<file path="src/rtl/shortcut_preset_setter.sv">
// Accumulates preset-key seconds, then adds them to a BCD hh:mm:ss base one second per clock.
// Latency: sharp edge sampled at edge n -> result and completeSetting valid after edge n+2+P.
// Backpressure: none; keys and sharp are ignored outside COLLECT. SHORTCUT_SATURATE_EN holds 23:59:59 instead of wrapping.
module shortcut_preset_setter #(
    parameter int NUM_KEYS    = 10,
    parameter int UNIT_SEC    = 5,
    parameter int MAX_PENDING = 3599
) (
    input  logic                clk,
    input  logic                rst,
    input  logic                en,
    input  logic [NUM_KEYS-1:0] keypad,
    input  logic                sharp,
    input  logic [3:0]          hour_ten_in,
    input  logic [3:0]          hour_one_in,
    input  logic [3:0]          min_ten_in,
    input  logic [3:0]          min_one_in,
    input  logic [3:0]          sec_ten_in,
    input  logic [3:0]          sec_one_in,
    output logic [3:0]          hour_ten_out,
    output logic [3:0]          hour_one_out,
    output logic [3:0]          min_ten_out,
    output logic [3:0]          min_one_out,
    output logic [3:0]          sec_ten_out,
    output logic [3:0]          sec_one_out,
    output logic                completeSetting,
    output logic                busy
);
    localparam int PW = $clog2(MAX_PENDING + 1);
`ifdef SHORTCUT_SATURATE_EN
    localparam bit SATURATE = 1'b1;
`else
    localparam bit SATURATE = 1'b0;
`endif

    typedef enum logic [1:0] {IDLE, COLLECT, ADD, DONE} state_t;
    typedef struct packed {
        logic [3:0] ht, ho, mt, mo, st, so;
    } bcd_time_t;

    state_t            state_q, state_d;
    logic [PW-1:0]     p_q, p_d;
    bcd_time_t         w_q, w_d, out_q, out_d, base_in;
    logic              done_q, done_d;
    logic [NUM_KEYS-1:0] key_q, key_qq, key_press;
    logic              sharp_q, sharp_qq, sharp_press;
    logic              key_hit, base_ok;
    logic [31:0]       key_step, p_sum;
    logic [PW-1:0]     p_add;

    function automatic bcd_time_t inc_time(input bcd_time_t t);
        bcd_time_t r;
        r = t;
        if (SATURATE && t == 24'h235959) begin
            r = t;
        end else if (t.so != 4'd9) begin
            r.so = t.so + 4'd1;
        end else begin
            r.so = 4'd0;
            if (t.st != 4'd5) begin
                r.st = t.st + 4'd1;
            end else begin
                r.st = 4'd0;
                if (t.mo != 4'd9) begin
                    r.mo = t.mo + 4'd1;
                end else begin
                    r.mo = 4'd0;
                    if (t.mt != 4'd5) begin
                        r.mt = t.mt + 4'd1;
                    end else begin
                        r.mt = 4'd0;
                        if (t.ht == 4'd2 && t.ho == 4'd3) begin
                            r.ht = 4'd0;
                            r.ho = 4'd0;
                        end else if (t.ho == 4'd9) begin
                            r.ho = 4'd0;
                            r.ht = t.ht + 4'd1;
                        end else begin
                            r.ho = t.ho + 4'd1;
                        end
                    end
                end
            end
        end
        return r;
    endfunction

    assign base_in     = {hour_ten_in, hour_one_in, min_ten_in, min_one_in, sec_ten_in, sec_one_in};
    assign base_ok     = (base_in.ht <= 4'd2) && (base_in.ho <= 4'd9) && (base_in.mt <= 4'd5) &&
                         (base_in.mo <= 4'd9) && (base_in.st <= 4'd5) && (base_in.so <= 4'd9) &&
                         !(base_in.ht == 4'd2 && base_in.ho > 4'd3);
    assign key_press   = key_q & ~key_qq;
    assign sharp_press = sharp_q & ~sharp_qq;

    // Scan downwards so the lowest pressed index is the one left standing.
    always_comb begin
        key_hit  = 1'b0;
        key_step = 32'd0;
        for (int i = NUM_KEYS - 1; i >= 0; i--) begin
            if (key_press[i]) begin
                key_hit  = 1'b1;
                key_step = 32'((i + 1) * UNIT_SEC);
            end
        end
    end

    assign p_sum = 32'(p_q) + key_step;
    assign p_add = (p_sum > 32'(MAX_PENDING)) ? PW'(MAX_PENDING) : PW'(p_sum);

    always_comb begin
        state_d = state_q;
        p_d     = p_q;
        w_d     = w_q;
        out_d   = out_q;
        done_d  = done_q;
        if (!en) begin
            state_d = IDLE;
            p_d     = '0;
            done_d  = 1'b0;
        end else begin
            case (state_q)
                IDLE: begin
                    p_d     = '0;
                    state_d = COLLECT;
                end
                COLLECT: begin
                    if (sharp_press) begin
                        state_d = ADD;
                        w_d     = base_ok ? base_in : '0;
                    end else if (key_hit) begin
                        p_d = p_add;
                    end
                end
                ADD: begin
                    if (p_q != '0) begin
                        w_d = inc_time(w_q);
                        p_d = p_q - PW'(1);
                    end else begin
                        state_d = DONE;
                        out_d   = w_q;
                        done_d  = 1'b1;
                    end
                end
                DONE:    state_d = DONE;
                default: state_d = IDLE;
            endcase
        end
    end

    always_ff @(posedge clk or negedge rst) begin
        if (!rst) begin
            state_q  <= IDLE;
            p_q      <= '0;
            w_q      <= '0;
            out_q    <= '0;
            done_q   <= 1'b0;
            key_q    <= '0;
            key_qq   <= '0;
            sharp_q  <= 1'b0;
            sharp_qq <= 1'b0;
        end else begin
            state_q  <= state_d;
            p_q      <= p_d;
            w_q      <= w_d;
            out_q    <= out_d;
            done_q   <= done_d;
            key_q    <= keypad;
            key_qq   <= key_q;
            sharp_q  <= sharp;
            sharp_qq <= sharp_q;
        end
    end

    assign {hour_ten_out, hour_one_out, min_ten_out, min_one_out, sec_ten_out, sec_one_out} = out_q;
    assign completeSetting = done_q;
    assign busy            = (state_q == ADD);
endmodule

</file>
<file path="config.mk">
export PLATFORM = asap7
export DESIGN_NAME = shortcut_preset_setter
export DESIGN_NICKNAME = d
export VERILOG_FILES = /design/src/rtl/shortcut_preset_setter.sv
export SDC_FILE = /design/constraint.sdc
export NUM_CORES = 1
export LEC_CHECK = 0
export ABC_AREA = 1
export BUFFER_PORTS_ARGS = -buffer_cell BUFx2_ASAP7_75t_R
export CORE_UTILIZATION = 60
export CORNER = BC
export CTS_CLUSTER_DIAMETER = 8
export DETAILED_ROUTE_END_ITERATION = 6
export HOLD_SLACK_MARGIN = 3.0
export PLACE_DENSITY_LB_ADDON = 0.3
export SYNTH_ARGS = -nofsm -noshare
export SYNTH_HDL_FRONTEND = slang
export SYNTH_SLANG_ARGS = --single-unit
</file>
<file path="constraint.sdc">
# times in ps, capacitances in fF
create_clock -name clk -period 380 [get_ports clk]
set_input_delay 38 -clock clk [delete_from_list [all_inputs] [get_ports clk]]
set_output_delay 38 -clock clk [all_outputs]
set_load 0.5 [all_outputs]
</file>
# Yosys cells after proc, flatten, opt, wreduce, memory -nomap -nowiden
# Cells that the tools add are included.
# word_totals
register_bits,85
latchBits,0
ram_bits,0
rom_bits,0
in_bits,38
out_inout_bits,26
wordCells,136
mem_count,0
# op_classes
add_sub_neg,8
n_mul,0
div_mod_pow,0
order_cmp,8
n_eq_ne,26
shifts,0
muxes,48
bitwise,5
reduce_logical,22
# op_table
op,count
$mux 32,9
$mux 12,6
$mux 24,3
$pmux 24 s2,1
$pmux 12 s3,1
$add 12x32->32,1
$gt 32x12->1 const B,1
$add 4x1->4 const B,6
$mux 4,6
$mux 20,1
$mux 16,1
$mux 8,2
$mux 1,13
$eq 4x2->1 const B,3
$le 4x4->1 const B,3
$ne 2x2->1 const B,6
$ne 3x3->1 const B,4
$reduce_bool 12->1,1
$sub 12x1->12 const B,1
$and 10x10->10,1
$not 10->10,1
$reduce_and 9->1,1
$le 4x3->1 const B,2
$logic_and 1x1->1,8
26 further kinds,35

# Logic depth before layout (Yosys ltp)
# Gate-level depths: netlist (run 1).
# logic_depth
word_depth,19
mapped_depth,19
depth_no_buf,19

# Worst setup path after synthesis (run 1)
# OpenSTA, ideal clock, no wires.
# synth_timing
path_type,register -> register
startpoint,register p_q[1]
endpoint,register w_q[14] (netlist bit)
setup_time_ps,14.6
arrival_time_ps,306.0
required_time_ps,365.4
setup_slack_ps,59.3
path_stages_with_launch,18
n_path_buf,2
period_less_slack_ps,320.7
cell_sequence,DFFASRHQNx1 -> AND3x2 -> NAND2x2 -> NOR2x2 -> NAND2x2 -> NOR2x2 -> NAND2x2 -> NOR2x2 -> NAND2x2 -> NOR2x2 -> AND2x4 -> NAND2x2 -> OA21x2 -> BUFx6f -> AND2x4 -> BUFx3 -> AND3x1 -> AO21x2
# synth_between
elab_chain_len,3
# synth_lines
item,line,source
start: declaration,42,"logic [PW-1:0] p_q, p_d;"
start signal: assignment,163,p_q <= p_d;
$reduce_bool 12->1,135,if (p_q != '0) begin
$ne 2x1->1 (no source line),-,
$reduce_and 7->1 (no source line),-,
end signal: assignment,164,w_q <= w_d;
end: declaration,43,"bcd_time_t w_q, w_d, out_q, out_d, base_in;"
# Every way passes these cells.
# A chain may end at the register's enable or synchronous reset.

# Final worst setup path (run 1)
# layout_timing
startpoint,register p_q[2]
endpoint,register w_q[7] (netlist bit)
# layout_between
elab_chain_len,3
# layout_lines
item,line
$reduce_bool 12->1,135
$ne 2x1->1 (no source line),-
$reduce_and 5->1 (no source line),-
# Every way passes these cells.

==> results of run 1 <==
-- sequential cells by signal (all words and copies together) (netlist names), 2 cells and up --
register / flops
w_q: 24
p_q: 12
key_q: 10
key_qq: 10
hour_one_out: 4
hour_ten_out: 4
min_one_out: 4
min_ten_out: 4
sec_one_out: 4
sec_ten_out: 4
state_q: 2
-- layout make-up --
class	instances	area share
tap	84	0.0262
tie	85	0.0397
sequential	85	0.344
clock buffer	11	0.0125
inverter	119	0.0573
timing repair buffer	92	0.0734
clock inverter	5	0.00763
multi-input combinational	393	0.439
-- per-layer routing --
layer | track usage | wire, µm
M7 | 0 | 0
M6 | 0 | 0
M5 | 0.0285 | 44
M4 | 0.0305 | 143
M3 | 0.248 | 886
M2 | 0.233 | 516
-- path summary, 6_finish.rpt --
kind                           start              to  slack (ps)
min reg2reg                  sharp_q        sharp_qq          34
min                        keypad[6]        key_q[6]           8
max                           p_q[2]          w_q[7]          37
max in group asynchronous        rst         w_q[18]         278
max reg2reg                   p_q[2]          w_q[7]          37
min in group asynchronous        rst  sec_one_out[2]          17
-- report_power, final --
group	internal (W)	leakage, nW	switching (W)	total [W]
combinational	0.000287	37.8	0.000425	0.000713
clock	0.0000824	1.27	0.000129	0.000211
sequential	0.000355	9.13	0.0000854	0.000441
total	0.000725	48.2	0.000639	0.00136
-- worst min-delay path: stages --
cell               delay [ps]
BUFx2_ASAP7_75t_R          10
BUFx2_ASAP7_75t_R          12
BUFx2_ASAP7_75t_R          12
-- cell families (layout without fill, tap and decap cells) --
logic type | count (synthesis) | in the layout | synth area share
other | 1 | 85 | 0.000545
buffers and inverters | 139 | 227 | 0.0869
AND/OR/NAND/NOR | 215 | 215 | 0.262
flip-flops | 85 | 85 | 0.401
adder cells (fa/ha/maj) | 1 | 1 | 0.00254
AO/OA/AOI/OAI | 157 | 157 | 0.207
XOR/XNOR | 20 | 20 | 0.0401
-- repair_timing --
item | in CTS | in global routing
hold buffers | 22 | 0
hold endpoints to repair | 11 | 0
setup buffers | 0 | 0
-- metrics by stage --
step                instance area [µm²]  cells  utilization  setup slack [ps]  hold slack (ps)
finish                             93.6    874        0.717              36.8             7.63
global placement                   90.1    836        0.691              50.2             33.5
global route                       93.6    874        0.717              22.7             4.85
CTS                                93.6    874        0.717              39.0             7.55
detailed placement                 90.1    836        0.691              44.5             34.0
floorplan                          84.0    702            -              59.3             21.1
-- Yosys cell counts (2+ instances only) --
master and n:
INVx1_ASAP7_75t_R 110, DFFASRHQNx1_ASAP7_75t_R 85, AO21x1_ASAP7_75t_R 60, AND3x1_ASAP7_75t_R 58, NOR2x1_ASAP7_75t_R 54, NAND2x1_ASAP7_75t_R 44
OAI21x1_ASAP7_75t_R 28, AOI21x1_ASAP7_75t_R 26, AO32x1_ASAP7_75t_R 21, BUFx2_ASAP7_75t_R 17, XOR2x2_ASAP7_75t_R 17, AND2x2_ASAP7_75t_R 14
NAND2x2_ASAP7_75t_R 12, OA21x2_ASAP7_75t_R 12, NAND3x1_ASAP7_75t_R 10, AOI22x1_ASAP7_75t_R 7, INVx2_ASAP7_75t_R 7, NOR2x2_ASAP7_75t_R 6
OR4x1_ASAP7_75t_R 6, AND2x4_ASAP7_75t_R 3, AND4x1_ASAP7_75t_R 2, AND5x1_ASAP7_75t_R 2, BUFx6f_ASAP7_75t_R 2, INVx3_ASAP7_75t_R 2
OR2x2_ASAP7_75t_R 2, XNOR2x2_ASAP7_75t_R 2
==> run summary, run 1 <==
• stages on the worst setup path: 16
• time the final worst path needs with I/O delays and setup: 343 ps
• startpoint class of the critical path: flop
• drt first pass iters: 3
• area of combinational cells with multiple inputs: 41.1 µm²
• most frequent cells in the layout: INVx1_ASAP7_75t_R, BUFx2_ASAP7_75t_R, DFFASRHQNx1_ASAP7_75t_R, TIEHIx1_ASAP7_75t_R, AO21x1_ASAP7_75t_R
• Max clock buf depth: 2
• total power: 0.00136 W
• Ys Warns: 1
• Post-synth top flop: DFFASRHQNx1_ASAP7_75t_R
• Port Buf Inserts: 63
• Antenna Violating Nets Remaining: 0
• most numerous cell on the critical path: NAND2x2_ASAP7_75t_R
• Critical-path top delay cell: DFFASRHQNx1_ASAP7_75t_R
• fraction of the cycle the final worst path needs: 0.903
• Total Die Area: 184 µm²
• library cell occupying the most area in the post-synthesis netlist: DFFASRHQNx1_ASAP7_75t_R
• net count reported at finish: 824
• number of global-route vias before repair: 5748
• Resize count post-CTS: 0
• drt via density: 6.82
• top fanout value on the critical path: 16
• RSZ-0062 raised after global routing: false
• register bit count reported by yosys: 85
• total gr overflow: 0
• Worst path top cell family by delay: simple AND/OR/NAND/NOR gates
• path depth of the worst reg2reg path: 16
• clock tree from TritonCTS: done
• post-synthesis instance area: 80.3 µm²
• Antenna Diode Count: 0
• required time of the critical path: 416 ps
• clock insertion delay at the later pin of the skew report: 50 ps
• Clock Tree Root: BUFx4_ASAP7_75t_R
• pin count of the biggest net entering global routing: 49
• placed wire-length estimate: 1210 µm
• clock slew at the register clock pins of the worst setup and hold paths: 22 ps
• Power Density: 14600 nW/µm²
• wire length after detailed routing: 1590 µm
• average wire length per cell after detail routing: 1.82 µm
• share of the synthesized area in the top cell type: 0.401
• CP Buf/Inv Count: 1
• Leak: 48.2 nW
• peak supply drop: 4.83 mV
• status: finished, final reports clean
• cell types with the largest area share after synthesis: DFFASRHQNx1_ASAP7_75t_R, AO21x1_ASAP7_75t_R, AND3x1_ASAP7_75t_R
• vias after detailed routing: 5963
• Clock Skews: 4.35 ps
• fraction of the yosys area taken by sequential cells: 0.401
• largest stage delay on the critical path: 58 ps
• setup violation total in the final timing report: 0
• Distinct cells, synth: 35
• Mapped Cells: 618
• arrival time of the worst setup path: 379 ps
• mean instance size in the synthesized netlist: 0.130 µm²
• CP cell instances: AND3x2 > NAND2x2 > NOR2x2 > NAND2x2 > NOR2x2 > NAND2x2 > NOR2x2 > NAND2x2 > NOR2x2 > AND2x4 > NAND2x2 > OA21x2 > BUFx3 > NAND2x1 > NOR2x1 > OA21x2
• area added between synthesis and finish: 16.5%
• commonest non-fill, non-tap cell in the layout: INVx1_ASAP7_75t_R
• fill cell instance count of the final layout: 641
• achievable clock frequency: 2910 MHz
• Pins Over Slew Limit: 0
• Hold Violations, Final: 0
• worst relative slew slack: 0.497
• number of maximum-capacitance violations: 0
• remaining design rule violation count: 0
• number of buffers added by the clock tree synthesis step: 9
• fraction of final layout cells sized beyond drive strength 1: 0.237
• violation count after the first detailed-route iteration: 155
• Post-Route Setup TNS: 0 ps
• die width: 13.6 µm
• overall track demand over capacity in global routing: 0.111
• fraction of registers with async set/reset: 1.00
• number of clock sinks: 85
• Initial Util: 0.616
• number of standard-cell rows in the floorplan: 42
• actual transition at the worst max-transition pin: 161 ps
• Hold/Removal Path Class: in -> reg
• weighted congestion reported at the end of routability-driven placement: 0.550
• core region area: 130 µm²
• startpoint-to-endpoint class of the critical path: reg -> reg
• top-level I/O count: 64
• Vert. Die Dim: 13.6 µm
• element type at the critical path end: flop
• CTS H-Tree Depth: 3
• wire length of the first global-routing pass: 2620 µm
• worst hold path stage count: 3
• area taken by flip-flops and latches: 32.2 µm²
(Power assumes the default switching activity.)
==> inputs of run 2 (changes only) <==
ABC_AREA = unset   (was 1)
==> run summary, run 2 <==
• status: finished, final reports clean
• Ys Warns: 1, unchanged
• Post-Route Setup TNS: 0 ps, unchanged
• reg-to-reg startpoint: key_q[4]
• Pins Over Slew Limit: 0, unchanged
• net count reported at finish: 753, -8.6%
• number of post-CTS setup repair buffers: 0, unchanged
• total gr overflow: 0, unchanged
• Hold Violations, Final: 0, unchanged
• clock tree from TritonCTS: done
• Switching Fraction: 0.337, -0.131
• wire length of the first global-routing pass: 2490 µm, -4.8%
• Total Die Area: 176 µm², -4.4%
• Endpoint, Worst Hold: key_q[1]
• Fin Hold WS: 9.74 ps, +2.12 ps
• weighted congestion reported at the end of routability-driven placement: 0.558, +1.5%
• share of the synthesized area in the top cell type: 0.423, +0.0218
• Internal Power: 0.000761 W, +4.9%
• Largest register FFs: 24, unchanged
• worst relative slew slack: 0.468, -0.0288
• Port Buf Inserts: 63, unchanged
• commonest non-fill, non-tap cell in the layout: BUFx2_ASAP7_75t_R
• number of global-route vias before repair: 5331, -7.3%
• Initial Util: 0.613, -0.00312
• drt via density: 7.24, +6.2%
• number of buffers added by the clock tree synthesis step: 9, unchanged
• pin count of the biggest net entering global routing: 53, +8.2%
• top-level I/O count: 64, unchanged
• Vert. Die Dim: 13.3 µm, -2.2%
• die width: 13.3 µm, -2.2%
• Power Density: 12900 nW/µm², -12%
• startpoint-to-endpoint class of the critical path: reg -> reg
• fraction of power consumed by the clock network: 0.197, +0.042
• Non-Filler Instances: 800, -8.5%
• setup violation total in the final timing report: 0, unchanged
• RSZ-0062 raised after global routing: false
• achievable clock frequency: 2820 MHz, -3.1%
• library cell occupying the most area in the post-synthesis netlist: DFFASRHQNx1_ASAP7_75t_R
• Worst R2R End: p_q[7]
• Clock Skews: 3.25 ps, -1.10 ps
• routed length on M2: 538 µm, +4.3%
• core region area: 124 µm², -4.7%
• Mapped Cells: 546, -12%
• time the final worst path needs with I/O delays and setup: 354 ps, +11.0 ps
• Antenna Violating Nets Remaining: 0, unchanged
• number of cells after detailed placement: 763, -8.7%
• violation count after the first detailed-route iteration: 189, +22%
• minimum setup slack among reg-to-reg paths: 26 ps, -11 ps
• area taken by flip-flops and latches: 32.2 µm², unchanged
• startpoint of the most critical hold path: keypad[1]
• clock slew at the register clock pins of the worst setup and hold paths: 20 ps, -2 ps
• post-synthesis instance area: 76.2 µm², -5.2%
• M4 Routed Length: 191 µm, +34%
• fill cell instance count of the final layout: 616, -3.9%
• peak supply drop: 10.5 mV, +120%
• overall track demand over capacity in global routing: 0.107, -0.00422
• remaining design rule violation count: 0, unchanged
• combinational fraction of design power: 0.404, -0.118
• worst hold path stage count: 3, unchanged
• area of combinational cells with multiple inputs: 38.2 µm², -6.9%
• drt first pass iters: 4, +1
• ranking of synthesized cells by instance count: DFFASRHQNx1_ASAP7_75t_R, INVx1_ASAP7_75t_R, OA21x2_ASAP7_75t_R, AO21x1_ASAP7_75t_R, NAND2x1_ASAP7_75t_R
• fraction of final layout cells sized beyond drive strength 1: 0.334, +0.0976
• most frequent cells in the layout: BUFx2_ASAP7_75t_R, DFFASRHQNx1_ASAP7_75t_R, TIEHIx1_ASAP7_75t_R
• fraction of the cycle the final worst path needs: 0.932, +0.0290
• number of standard-cell rows in the floorplan: 41, -2.4%
• Post-synth top flop: DFFASRHQNx1_ASAP7_75t_R
• path depth of the worst reg2reg path: 14, -2
• area added between synthesis and finish: 17.3%
• number of clock sinks: 85, unchanged
• Leak: 44.2 nW, -8.3%
• fraction of registers with async set/reset: 1.00, unchanged
• clock insertion delay at the later pin of the skew report: 49 ps, about the same
• fraction of the yosys area taken by sequential cells: 0.423, +0.0218
• required time of the critical path: 415 ps, about the same
• sequential group share of total power: 0.399, +0.076
• vias after detailed routing: 5794, -2.8%
• Clock Tree Root: BUFx4_ASAP7_75t_R
• register bit count reported by yosys: 85, unchanged
• top fanout value on the critical path: 6, -10
• cell types with the largest area share after synthesis: DFFASRHQNx1_ASAP7_75t_R, OA21x2_ASAP7_75t_R, AO21x1_ASAP7_75t_R
• average wire length per cell after detail routing: 1.90 µm, +4.2%
• arrival time of the worst setup path: 389 ps, +10 ps
• Antenna Diode Count: 0, unchanged
• Hold/Removal Path Class: in -> reg
• placed wire-length estimate: 1120 µm, -8.0%
• mean instance size in the synthesized netlist: 0.140 µm², +7.4%
• switching power: 0.000387 W, -39%
• actual transition at the worst max-transition pin: 170 ps, +9.22 ps
• CTS H-Tree Depth: 3, unchanged
• register ranked first by flip-flop count: w_q
• startpoint class of the critical path: flop
• Distinct cells, synth: 47, +34%
• Resize count post-CTS: 0, unchanged
• routed length on M3: 737 µm, -17%
• largest registers in the final layout: w_q (24), p_q (12)
• wire length after detailed routing: 1520 µm, -4.7%
• element type at the critical path end: flop
• most used standard cell by instance count after synthesis: DFFASRHQNx1_ASAP7_75t_R
• number of maximum-capacitance violations: 0, unchanged
• hold bufs inserted after CTS: 22, unchanged
• Max clock buf depth: 2, unchanged
## run 2: changes by cell type after synthesis, moves of 10 or more
cell	previous run	this run
OA21x2_ASAP7_75t_R	12	56
AND3x1_ASAP7_75t_R	58	18
NOR2x1_ASAP7_75t_R	54	16
INVx1_ASAP7_75t_R	110	80
OR3x1_ASAP7_75t_R	0	20
OAI21x1_ASAP7_75t_R	28	9
AO221x1_ASAP7_75t_R	0	18
AOI21x1_ASAP7_75t_R	26	8
NAND2x1_ASAP7_75t_R	44	30
XOR2x2_ASAP7_75t_R	17	3
NAND2x2_ASAP7_75t_R	12	0
AND2x2_ASAP7_75t_R	14	25
OA211x2_ASAP7_75t_R	0	10
## run 2: power by group through the flow
| stage | combinational, W | sequential (W) | clock (W) |
|---|---|---|---|
| final | 0.000463 | 0.000458 | 0.000226 |
| after global routing | 0.000486 | 0.000465 | 0.000238 |
| after detailed placement | 0.000455 | 0.000467 | 0 |
| after global placement | 0.000450 | 0.000464 | 0 |
| after CTS | 0.000462 | 0.000458 | 0.000228 |
| after floorplan | 0.000361 | 0.000453 | 0 |
## run 2: worst max-delay path by stage
stage	from	to	slack (ps)
3_5_place_dp	key_q[7]	p_q[7]	33
5_1_grt	key_q[4]	p_q[7]	16
3_3_place_gp	key_q[7]	p_q[7]	38
4_1_cts	key_q[7]	p_q[7]	29
2_1_floorplan	p_q[4]	w_q[23]	29
6_report	key_q[4]	p_q[7]	26
## run 2: final cells by class
type                    count  area share
inverters                  81      0.0398
flip-flops and latches     85       0.361
tie cells                  85      0.0416
well taps                  82      0.0268
clock buffers              13      0.0183
repair buffers             98      0.0827
multi-input cells         354       0.428
clock inverters             2     0.00196
## run 2: logic make-up after synthesis
| logic type | synth area share |
|---|---|
| DFF | 0.423 |
| AOI/OAI and AO/OA | 0.292 |
| adders and majority gates | 0.00440 |
| xor gates and xnor gates | 0.0253 |
| other | 0.000574 |
| buffers and inverters | 0.0744 |
| and+or+nand+nor | 0.180 |
## run 2: layer usage
layer,up-vias,share of wire,global-route usage
M2,3145,0.35,0.254
M5,0,0.032,0.0305
M6,0,0,0
M4,47,0.13,0.0360
M7,-,0,0
M1,2167,-,-
M3,435,0.49,0.207
## run 2: worst max-delay path: stages (launching register included)
cell	delay (ps)
DFFASRHQNx1_ASAP7_75t_R	42
INVx1_ASAP7_75t_R	19
NAND2x1_ASAP7_75t_R	19
AO221x1_ASAP7_75t_R	27
AO221x1_ASAP7_75t_R	23
INVx1_ASAP7_75t_R	10
FAx1_ASAP7_75t_R	28
AO221x1_ASAP7_75t_R	27
AO21x1_ASAP7_75t_R	17
AND2x2_ASAP7_75t_R	17
XNOR2x2_ASAP7_75t_R	26
AO21x1_ASAP7_75t_R	17
OA31x2_ASAP7_75t_R	23
NOR2x1_ASAP7_75t_R	19
AO221x1_ASAP7_75t_R	23
## run 2: metrics by stage
step	power [W]	instance area, µm²	setup WS, ps	util
3_5_place_dp	0.000922	85.9	32.8	0.691
4_1_cts	0.00115	89.3	29.3	0.718
5_1_grt	0.00119	89.3	16.4	0.718
3_3_place_gp	0.000915	85.9	37.8	0.691
6_report	0.00115	89.3	25.8	0.718
2_1_floorplan	0.000814	79.9	29.2	-
==> inputs of run 3 (changes only) <==
clock period = 347 ps   (was 380 ps; I/O delays follow)
==> run summary, run 3 (synthesis results as in run 2) <==
• Largest register FFs: 24, unchanged
• wire length of the first global-routing pass: 2510 µm, +0.60%
• pin count of the biggest net entering global routing: 35, -34%
• commonest non-fill, non-tap cell in the layout: BUFx2_ASAP7_75t_R
• die width: 13.3 µm, unchanged
• largest registers in the final layout: w_q (24), p_q (12)
• startpoint-to-endpoint class of the critical path: reg -> reg
• register ranked first by flip-flop count: w_q
• peak supply drop: 11.0 mV, +5.6%
• number of clock sinks: 85, unchanged
• time the final worst path needs with I/O delays and setup: 346 ps, -8.26 ps
• number of standard-cell rows in the floorplan: 41, unchanged
• area added between synthesis and finish: 20.7%
• Clock Tree Root: BUFx4_ASAP7_75t_R
• startpoint class of the critical path: flop
• Leak: 47.0 nW, +6.2%
• arrival time of the worst setup path: 382 ps, -7 ps
• Hold/Removal Path Class: in -> reg
• top fanout value on the critical path: 6, unchanged
• Max clock buf depth: 2, unchanged
• drt via density: 7.04, -2.8%
• Post-Route Setup TNS: 0 ps, unchanged
• number of global-route vias before repair: 5372, +0.77%
• clock slew at the register clock pins of the worst setup and hold paths: 20 ps, about the same
• routed length on M3: 786 µm, +6.6%
• Antenna Violating Nets Remaining: 0, unchanged
• area taken by flip-flops and latches: 32.2 µm², unchanged
• core region area: 124 µm², unchanged
• overall track demand over capacity in global routing: 0.109, +0.00169
• CTS H-Tree Depth: 3, unchanged
• weighted congestion reported at the end of routability-driven placement: 0.540, -3.2%
• top-level I/O count: 64, unchanged
• number of maximum-capacitance violations: 0, unchanged
• area of combinational cells with multiple inputs: 38.3 µm², +0.19%
• Port Buf Inserts: 63, unchanged
• net count reported at finish: 780, +3.6%
• status: finished, final reports clean
• Vert. Die Dim: 13.3 µm, unchanged
• most frequent cells in the layout: BUFx2_ASAP7_75t_R, DFFASRHQNx1_ASAP7_75t_R, TIEHIx1_ASAP7_75t_R
• Hold Violations, Final: 0, unchanged
• fill cell instance count of the final layout: 608, -1.3%
• required time of the critical path: 383 ps, -32 ps
• worst relative slew slack: 0.577, +0.108
• clock tree from TritonCTS: done
• clock insertion delay at the later pin of the skew report: 50 ps, about the same
• Antenna Diode Count: 0, unchanged
• setup violation total in the final timing report: 0, unchanged
• average wire length per cell after detail routing: 1.86 µm, -1.7%
• fraction of final layout cells sized beyond drive strength 1: 0.366, +0.0317
• Total Die Area: 176 µm², unchanged
• actual transition at the worst max-transition pin: 136 ps, -34.6 ps
• vias after detailed routing: 5831, +0.64%
• fraction of the cycle the final worst path needs: 0.997, +0.0648
• placed wire-length estimate: 1140 µm, +2.4%
• remaining design rule violation count: 0, unchanged
• RSZ-0062 raised after global routing: true
• Initial Util: 0.613, unchanged
• routed length on M2: 536 µm, -0.37%
• element type at the critical path end: flop
• M4 Routed Length: 179 µm, -6.3%
• wire length after detailed routing: 1540 µm, +1.8%
• total gr overflow: 0, unchanged
• Pins Over Slew Limit: 0, unchanged
• achievable clock frequency: 2890 MHz, +2.4%
• Power Density: 14000 nW/µm², +8.9%
• drt first pass iters: 4, unchanged
• total power: 0.00129 W, +12%
• Clock Skews: 3.55 ps, +0.300 ps
• number of buffers added by the clock tree synthesis step: 9, unchanged
• violation count after the first detailed-route iteration: 150, -21%
[run 3: cell count changes in the layout (fill, tap and decap cells not counted), sizes merged]
cell and delta:
INV +1, BUF +27
[run 3: power breakdown]
group | total (W) | internal, W | switching [W]
logic | 0.000519 | 0.000291 | 0.000228
clock network | 0.000267 | 0.000133 | 0.000134
registers | 0.000501 | 0.000430 | 0.0000710
[run 3: path summary, 6_finish.rpt]
path	to	slack [ps]	cells past startpoint	start
max in group asynchronous	state_q[0]	252	3	rst
min in group asynchronous	key_q[0]	10	2	rst
worst min-delay path	key_q[3]	6	3	keypad[3]
worst max-delay path	p_q[6]	1	13	key_qq[6]
worst max register to register	p_q[6]	1	13	key_qq[6]
worst min register to register	sharp_qq	34	1	sharp_q
[run 3: worst max-delay path, cell delays in order, from the launching register on]
cell                     delay, ps
DFFASRHQNx1_ASAP7_75t_R         57
AOI22x1_ASAP7_75t_R             21
AO221x1_ASAP7_75t_R             25
AO221x1_ASAP7_75t_R             21
INVx1_ASAP7_75t_R               10
FAx1_ASAP7_75t_R                28
AO221x1_ASAP7_75t_R             32
AO21x1_ASAP7_75t_R              18
AND2x2_ASAP7_75t_R              16
XNOR2x2_ASAP7_75t_R             25
AO21x1_ASAP7_75t_R              17
OA31x2_ASAP7_75t_R              25
OR4x1_ASAP7_75t_R               28
NAND2x1_ASAP7_75t_R              8
[run 3: timing repair]
item | in CTS | in global routing
endpoints found under the hold margin | 12 | 3
setup buffers | 2 | 6
pin swaps | 1 | 12
hold buffers | 23 | 3
resized for setup | 0 | 4
setup endpoints to repair | 1 | 9
[run 3: stage by stage]
stage | utilization | worst slack, ps | hold slack, ps | std cells | cell area [µm²]
CTS | 0.732 | 0.291 | 5.16 | 819 | 91.1
detailed placement | 0.701 | 1.79 | 35.8 | 778 | 87.2
global placement | 0.701 | 9.33 | 35.4 | 778 | 87.2
floorplan | - | -0.747 | 17.8 | 630 | 79.9
finish | 0.739 | 1.07 | 6.49 | 828 | 91.9
global route | 0.739 | -7.00 | 3.58 | 828 | 91.9
[run 3: area by class of cell]
cell class,instances,share of cell area
Tie cell,85,0.0405
Inverter,81,0.0392
Sequential cell,85,0.351
Clock inverter,3,0.00317
Timing Repair Buffer,125,0.105
Tap cell,82,0.0260
Clock buffer,13,0.0189
Multi-Input combinational cell,354,0.417
[run 3: routing by layer]
layer  GRT usage  vias up  part of all wire
M3         0.226      399              0.51
M2         0.245     3158              0.35
M1             -     2223                 -
M7             0        -                 0
M6             0        0                 0
M5        0.0287        0             0.026
M4        0.0315       51              0.12
